### config.mk
export PLATFORM = asap7
export DESIGN_NAME = mmio_port_responder_flat
export DESIGN_NICKNAME = d
export VERILOG_FILES = /design/src/rtl/mmio_port_responder_if.sv /design/src/rtl/mmio_port_responder.sv /design/src/flat_wrapper.sv
export SDC_FILE = /design/constraint.sdc
export NUM_CORES = 1
export LEC_CHECK = 0
export BUFFER_PORTS_ARGS = -buffer_cell BUFx2_ASAP7_75t_R
export CORE_MARGIN = 2
export CORE_UTILIZATION = 55
export CORNER = WC
export DETAILED_ROUTE_END_ITERATION = 8
export PLACE_DENSITY_LB_ADDON = 0.12
export SLEW_MARGIN = 10
export SYNTH_ARGS = -nofsm -noshare
export SYNTH_HDL_FRONTEND = slang
export SYNTH_SLANG_ARGS = --single-unit
### constraint.sdc
# times in ps, capacitances in fF
create_clock -name clk -period 587 [get_ports clk]
set_clock_uncertainty 15 [all_clocks]
set_input_delay 29.35 -clock clk [delete_from_list [all_inputs] [get_ports clk]]
set_output_delay 29.35 -clock clk [all_outputs]
set_load 3 [all_outputs]
### src/rtl/mmio_port_responder_if.sv
// Data-memory bus between the load/store datapath and the MMIO responder.
// master: MemWrite, MemRead, Address, WriteData out; ReadData, Hit in.
interface mmio_port_responder_if;
  logic        MemWrite;
  logic        MemRead;
  logic [31:0] Address;
  logic [31:0] WriteData;
  logic [31:0] ReadData;
  logic        Hit;

  modport master (
    output MemWrite, MemRead, Address, WriteData,
    input  ReadData, Hit
  );

  modport slave (
    input  MemWrite, MemRead, Address, WriteData,
    output ReadData, Hit
  );
endinterface

### src/rtl/mmio_port_responder.sv
// MMIO responder: PortOut reg, synced PortIn, W1C edge flags, IRQ, TICK.
// Ports: clk, reset (async high), bus (slave), PortIn, PortOut, IRQ.
module mmio_port_responder #(
  parameter logic [31:0] BASE_ADDR   = 32'h1001_0100,
  parameter int          IN_WIDTH    = 8,
  parameter int          SYNC_STAGES = 2
) (
  input  logic                clk,
  input  logic                reset,
  mmio_port_responder_if.slave bus,
  input  logic [IN_WIDTH-1:0] PortIn,
  output logic [31:0]         PortOut,
  output logic                IRQ
);

  localparam logic [2:0] R_OUT  = 3'd0;
  localparam logic [2:0] R_IN   = 3'd1;
  localparam logic [2:0] R_FLG  = 3'd2;
  localparam logic [2:0] R_MSK  = 3'd3;
  localparam logic [2:0] R_TICK = 3'd4;

  logic [31:0]         out_q, out_d;
  logic [IN_WIDTH-1:0] flags_q, flags_d;
  logic [IN_WIDTH-1:0] mask_q, mask_d;
  logic [31:0]         tick_q, tick_d;
  logic [IN_WIDTH-1:0] prev_q, prev_d;
  logic [IN_WIDTH-1:0] sync_q [SYNC_STAGES];
  logic [IN_WIDTH-1:0] sync_d [SYNC_STAGES];

  logic                hit;
  logic [2:0]          sel;
  logic                we;
  logic [IN_WIDTH-1:0] sync_last;
  logic [IN_WIDTH-1:0] rise;
  logic [IN_WIDTH-1:0] w1c;
  logic [31:0]         in_ext;
  logic [31:0]         rdata;
  logic                unused_addr;

  assign hit         = bus.Address[31:5] == BASE_ADDR[31:5];
  assign sel         = bus.Address[4:2];
  assign we          = bus.MemWrite & hit;
  assign unused_addr = ^bus.Address[1:0];
  assign sync_last   = sync_q[SYNC_STAGES-1];
  assign rise        = sync_last & ~prev_q;

  always_comb begin
    in_ext = '0;
    in_ext[IN_WIDTH-1:0] = sync_last;
  end

  always_comb begin
    sync_d[0] = PortIn;
    for (int i = 1; i < SYNC_STAGES; i++)
      sync_d[i] = sync_q[i-1];
  end

  always_comb begin
    out_d  = out_q;
    mask_d = mask_q;
    tick_d = tick_q + 32'd1;
    w1c    = '0;
    prev_d = sync_last;
    if (we) begin
      case (sel)
        R_OUT:   out_d  = bus.WriteData;
        R_FLG:   w1c    = bus.WriteData[IN_WIDTH-1:0];
        R_MSK:   mask_d = bus.WriteData[IN_WIDTH-1:0];
        R_TICK:  tick_d = bus.WriteData;
        default: ;
      endcase
    end
    // OR-ing new rises after the clear makes set win over clear.
    flags_d = (flags_q & ~w1c) | (rise & mask_q);
  end

  always_comb begin
    rdata = '0;
    if (bus.MemRead && hit) begin
      case (sel)
        R_OUT:   rdata = out_q;
        R_IN:    rdata = in_ext;
        R_FLG:   rdata[IN_WIDTH-1:0] = flags_q;
        R_MSK:   rdata[IN_WIDTH-1:0] = mask_q;
        R_TICK:  rdata = tick_q;
        default: rdata = '0;
      endcase
    end
  end

  always_ff @(posedge clk or posedge reset) begin
    if (reset) begin
      out_q   <= '0;
      flags_q <= '0;
      mask_q  <= '0;
      tick_q  <= '0;
      prev_q  <= '0;
      for (int i = 0; i < SYNC_STAGES; i++)
        sync_q[i] <= '0;
    end else begin
      out_q   <= out_d;
      flags_q <= flags_d;
      mask_q  <= mask_d;
      tick_q  <= tick_d;
      prev_q  <= prev_d;
      for (int i = 0; i < SYNC_STAGES; i++)
        sync_q[i] <= sync_d[i];
    end
  end

  assign bus.ReadData = rdata;
  assign bus.Hit      = hit;
  assign PortOut      = out_q;
  assign IRQ          = |flags_q;

endmodule

### src/flat_wrapper.sv
// flat-port wrapper written by rule: the top's interface ports become plain ports
module mmio_port_responder_flat 
#(
  parameter logic [31:0] BASE_ADDR   = 32'h1001_0100,
  parameter int          IN_WIDTH    = 8,
  parameter int          SYNC_STAGES = 2
)
  (clk, reset, PortIn, PortOut, IRQ, bus_MemWrite, bus_MemRead, bus_Address, bus_WriteData, bus_ReadData, bus_Hit);
  mmio_port_responder_if bus_i ();
  input  logic clk;
  input  logic reset;
  input  logic [IN_WIDTH-1:0] PortIn;
  output logic [31:0] PortOut;
  output logic IRQ;
  input wire logic [$bits(bus_i.MemWrite)-1:0] bus_MemWrite;
  input wire logic [$bits(bus_i.MemRead)-1:0] bus_MemRead;
  input wire logic [$bits(bus_i.Address)-1:0] bus_Address;
  input wire logic [$bits(bus_i.WriteData)-1:0] bus_WriteData;
  output wire logic [$bits(bus_i.ReadData)-1:0] bus_ReadData;
  output wire logic [$bits(bus_i.Hit)-1:0] bus_Hit;
  assign bus_i.MemWrite = bus_MemWrite;
  assign bus_i.MemRead = bus_MemRead;
  assign bus_i.Address = bus_Address;
  assign bus_i.WriteData = bus_WriteData;
  assign bus_ReadData = bus_i.ReadData;
  assign bus_Hit = bus_i.Hit;
  mmio_port_responder #(.BASE_ADDR(BASE_ADDR), .IN_WIDTH(IN_WIDTH), .SYNC_STAGES(SYNC_STAGES)) u_core (.clk(clk), .reset(reset), .bus(bus_i), .PortIn(PortIn), .PortOut(PortOut), .IRQ(IRQ));
endmodule
Yosys cells after proc, flatten, opt, wreduce, memory -nomap -nowiden
Index checks and enable logic that the tools add are counted.
{"block": "word_totals", "reg_bits": 104, "input_bits": 76, "out_inout_bits": 66, "wordCells": 32}
{"block": "op_classes", "n_addsub": 1, "n_eq_ne": 5, "muxes": 7, "n_bitwise": 7, "reduce_logical": 5}
{"operator": "$mux W32", "count": 3}
{"operator": "$pmux W24 S2", "count": 1}
{"operator": "$pmux W8 S5", "count": 1}
{"operator": "$add A32 B1 Y32 const B", "count": 1}
{"operator": "$eq A27 B24 Y1 const B", "count": 1}
{"operator": "$and A8 B8 Y8", "count": 3}
{"operator": "$mux W8", "count": 2}
{"operator": "$not A8 Y8", "count": 2}
{"operator": "$or A8 B8 Y8", "count": 1}
{"operator": "$reduce_or A8 Y1", "count": 1}
{"operator": "$eq A3 B2 Y1 const B", "count": 2}
{"operator": "$reduce_and A2 Y1", "count": 2}
{"operator": "$eq A3 B1 Y1 const B", "count": 1}
{"operator": "$eq A3 B3 Y1 const B", "count": 1}
{"operator": "$logic_not A3 Y1", "count": 1}
{"operator": "$and A1 B1 Y1", "count": 1}
{"operator": "$logic_and A1 B1 Y1", "count": 1}

Longest topological paths before layout
{"block": "logic_depth", "word_depth": 6, "ltp_mapped": 7, "depth_no_buf": 5}

Worst setup path after synthesis
OpenSTA, ideal clock, no wires.
{"block": "synth_timing", "kind": "register -> register", "start": "register u_core.tick_q[0]", "end": "register u_core.tick_q[29]", "arrival_ps": 465.0, "setup_slack_ps": 72.3, "path_stages_with_launch": 8, "n_path_buf": 2, "period_less_slack_ps": 514.7, "cell_sequence": "DFFASRHQNx1 -> OR5x1 -> BUFx2 -> OR4x1 -> BUFx3 -> OR3x1 -> XOR2x2 -> AO21x1"}
{"block": "synth_between", "elab_chain_cells": 3}
{"element": "start, declared", "line_no": "mmio_port_responder.sv:25", "text": "logic [31:0] tick_q, tick_d;"}
{"element": "start signal, assigned", "line_no": "mmio_port_responder.sv:104", "text": "tick_q <= tick_d;"}
{"element": "$add A32 B1 Y32 (*)", "line_no": "mmio_port_responder.sv:61", "text": "tick_d = tick_q + 32'd1;"}
{"element": "$mux W32", "line_no": "mmio_port_responder.sv:65", "text": "case (sel)"}
{"element": "$mux W32 (*)", "line_no": "mmio_port_responder.sv:64", "text": "if (we) begin"}
{"element": "net u_core.tick_d[29]", "line_no": "mmio_port_responder.sv:25"}
Mark *: on every way through the listed nets, which the timed path passes. The rest lies on a longest branch.
A chain may end at the register's enable or synchronous reset.

Worst setup path in the final report
{"block": "layout_timing", "start": "register u_core.tick_q[3]", "end": "register u_core.tick_q[27]"}
The elaborated chain is that of the path after synthesis.

==> metrics <==
Synth area leader=DFFASRHQNx1; # nets final=roughly 1000; fmax=roughly 1800 MHz; VDD IR max=about 1.2 mV; clk sink count=between 100 and 150; die width=16.2 um; gr usage total=0.0986; CTS Buf Count=9; DR WL/cell=around 2.1 um; main combinational cell family by area after synthesis=compound AO/OA/AOI/OAI gates; GRT Residual Overflow=0; die area=between 200 and 300 sq um; Seq cells post-synth=roughly 100; residual DRC count=0; DR vias/cell=between 6 and 7; WP data required=643 ps; Initial Util=0.570; worst path arrival time=~610 ps; Seq/Total Area, Yosys=0.479; Warnings, synthesis=1; post-route worst setup slack=slightly below 30 ps; Die Height=16.2 um; ant diodes=0; slew at the pin closest to its max-slew limit=roughly 270 ps; Filler cells=between 600 and 700; fraction of final layout cells sized beyond drive strength 1=0.454; final antenna-violating net count=0; post-detail-place hpwl=between 1500 and 2000 um; top cells by count, synth=DFFASRHQNx1 (104), INVx1 (69), OA21x2 (54); worst-skew pair later-pin latency=about 100 ps; minimum clock period=roughly 560 ps; relative slew slack=0.153; Final Hold Fails=0; CTS hold repair buffers=approximately 150; power density over cell area=around 2300 mW/mm^2; post-CTS sizing=0; cell area after synthesis=82.3 sq um; Synth top area share=0.479; post-synthesis adder-cell area fraction=0; CTS root buf=BUFx4; post-synthesis compound-gate area fraction=0.226; DR iter-0 viols=180; I/O pins=between 100 and 150; Setup crit end kind=flip-flop; Post-Syn Instances=565; pre-CTS setup slack=approximately 68 ps; post-synthesis simple-gate area fraction=0.209; CTS tree=done; clk buf depth=2; max-slew violations=0; DRT Pass-1 Iters=4; global-route wire length before repair=about 3400 um; FFs w/ async S/R, synth=1.00; Clock transition at path regs=a little under 50 ps; RSZ-0062 raised after global routing=false; final period utilization=0.949; Mean Syn Cell Area=around 0.15 sq um; CP Class=reg -> reg; count leader, synth=DFFASRHQNx1; crit start category=flip-flop; row count=44; RD Place Congestion=approximately 0.59; DRT Wirelength=2190 um; Core Footprint=between 100 and 150 sq um; MaxCap Viol Count=0; total number of vias=7233; vias in the first global route=just under 7000; synth top area cells=DFFASRHQNx1 (48%), OA21x2 (6.7%), OAI22x1 (5.7%), NAND2x1 (5.5%), AND3x1 (4.0%); leakage=~1.3 uW; Synth Flop Type=DFFASRHQNx1; status=finished, final reports clean; postcts setup bufs=0; final setup fails=0; largest net degree at the start of global routing=between 60 and 70; IO Port Bufs=~140; post-synthesis xor/xnor area fraction=0.0136; Hold Path Class=in -> reg; area grow syn2layout=35.1%; H-tree depth=3; count of cell types in the netlist=29; Critical Path Fanout Max=7; final setup TNS=0 ps
-- where the power goes --
part	leakage [uW]	total (uW)	switching [uW]	internal, uW
Sequential	0.273	127	0.875	126
Combinational	1.01	40.6	20.7	18.9
Clock	0.0302	92.8	57.1	35.7
Total	1.31	260	78.7	180
-- cells by family after synthesis --
| logic type | Yosys count |
|---|---|
| AOI/OAI and AO/OA | 163 |
| DFF | 104 |
| buffers and inverters | 104 |
| other | 1 |
| xor gates and xnor gates | 7 |
| and+or+nand+nor | 186 |
-- cells in the final DEF, fill, tap and decap left out --
cell type	Yosys	layout
BUFx2	26	305
DFFASRHQNx1	104	104
TIEHIx1	1	104
INVx1	69	68
OA21x2	54	54
NAND2x1	52	52
AND3x1	38	38
AO21x1	32	32
OAI22x1	32	32
OR3x1	24	24
OAI21x1	23	23
AND2x2	18	18
OR4x1	15	15
OR5x1	12	12
OR2x2	12	12
OA211x2	10	10
BUFx4	0	9
XOR2x2	6	6
AND4x1	6	6
OA222x2	6	6
INVx4	0	5
NOR2x1	4	4
NOR3x1	3	3
AOI21x1	3	3
BUFx6f	3	3
AND5x1	2	2
AO22x1	2	2
AO21x2	1	1
XNOR2x2	1	1
BUFx8	0	1
BUFx10	0	1
INVx6	0	1
BUFx5	0	1
BUFx3	5	1
-- metrics by stage --
step	total power (uW)	cells	hold slack (ps)	area, sq um	utilization
after global routing	268	1047	0.924	111	0.770
after floorplan	150	668	-4.51	86.8	-
after detailed placement	160	879	21.3	98.3	0.681
after CTS	259	1041	0.228	111	0.767
after global placement	160	879	21.1	98.3	0.681
final	260	1047	5.12	111	0.770
-- critical path, stage by stage (launching register included) --
cell	delay [ps]
DFFASRHQNx1	126
OR5x1	112
BUFx2	56
OR4x1	80
NOR3x1	36
OA211x2	49
AO21x1	26
BUFx2	27
-- registers in the layout (all words and copies together) (netlist names) --
| signal | cells |
|---|---|
| u_core.mask_q | 8 |
| u_core.prev_d | 8 |
| u_core.flags_q | 8 |
| u_core.sync_d | 8 |
| u_core.prev_q | 8 |
| u_core.PortOut | 32 |
| u_core.tick_q | 32 |
-- metal layers --
metal | track usage | share of wire | wire length [um]
M4 | 0.0332 | 0.12 | 268
M7 | 0 | 0 | 0
M2 | 0.195 | 0.31 | 676
M5 | 0.0408 | 0.060 | 131
M3 | 0.210 | 0.51 | 1120
M6 | 0 | 0 | 0
-- final cells by class --
cell class,instances,area [sq um],share of cell area
Timing Repair Buffer,310,22.9,0.206
Clock buffer,11,1.30,0.0117
Tap cell,88,2.57,0.0231
Multi-Input combinational cell,356,36.9,0.332
Tie cell,104,4.55,0.0409
Clock inverter,5,0.467,0.00420
Sequential cell,104,39.4,0.355
Inverter,69,3.06,0.0275
-- final timing paths --
path	from	to	slack [ps]	cells past startpoint
setup / recovery	u_core.tick_q[3]$_DFF_PP0_	u_core.tick_q[27]$_DFF_PP0_	30	7
hold / removal	bus_WriteData[31]	u_core.tick_q[31]$_DFF_PP0_	5	5
setup reg to reg	u_core.tick_q[3]$_DFF_PP0_	u_core.tick_q[27]$_DFF_PP0_	30	7
hold reg to reg	u_core.sync_d[1]$_DFF_PP0_	u_core.prev_d[1]$_DFF_PP0_	52	1
max in group asynchronous	reset	u_core.PortOut[17]$_DFFE_PP0P_	391	5
min in group asynchronous	reset	u_core.prev_q[4]$_DFF_PP0_	13	4
No activity file was read; power rests on OpenSTA's default activity.
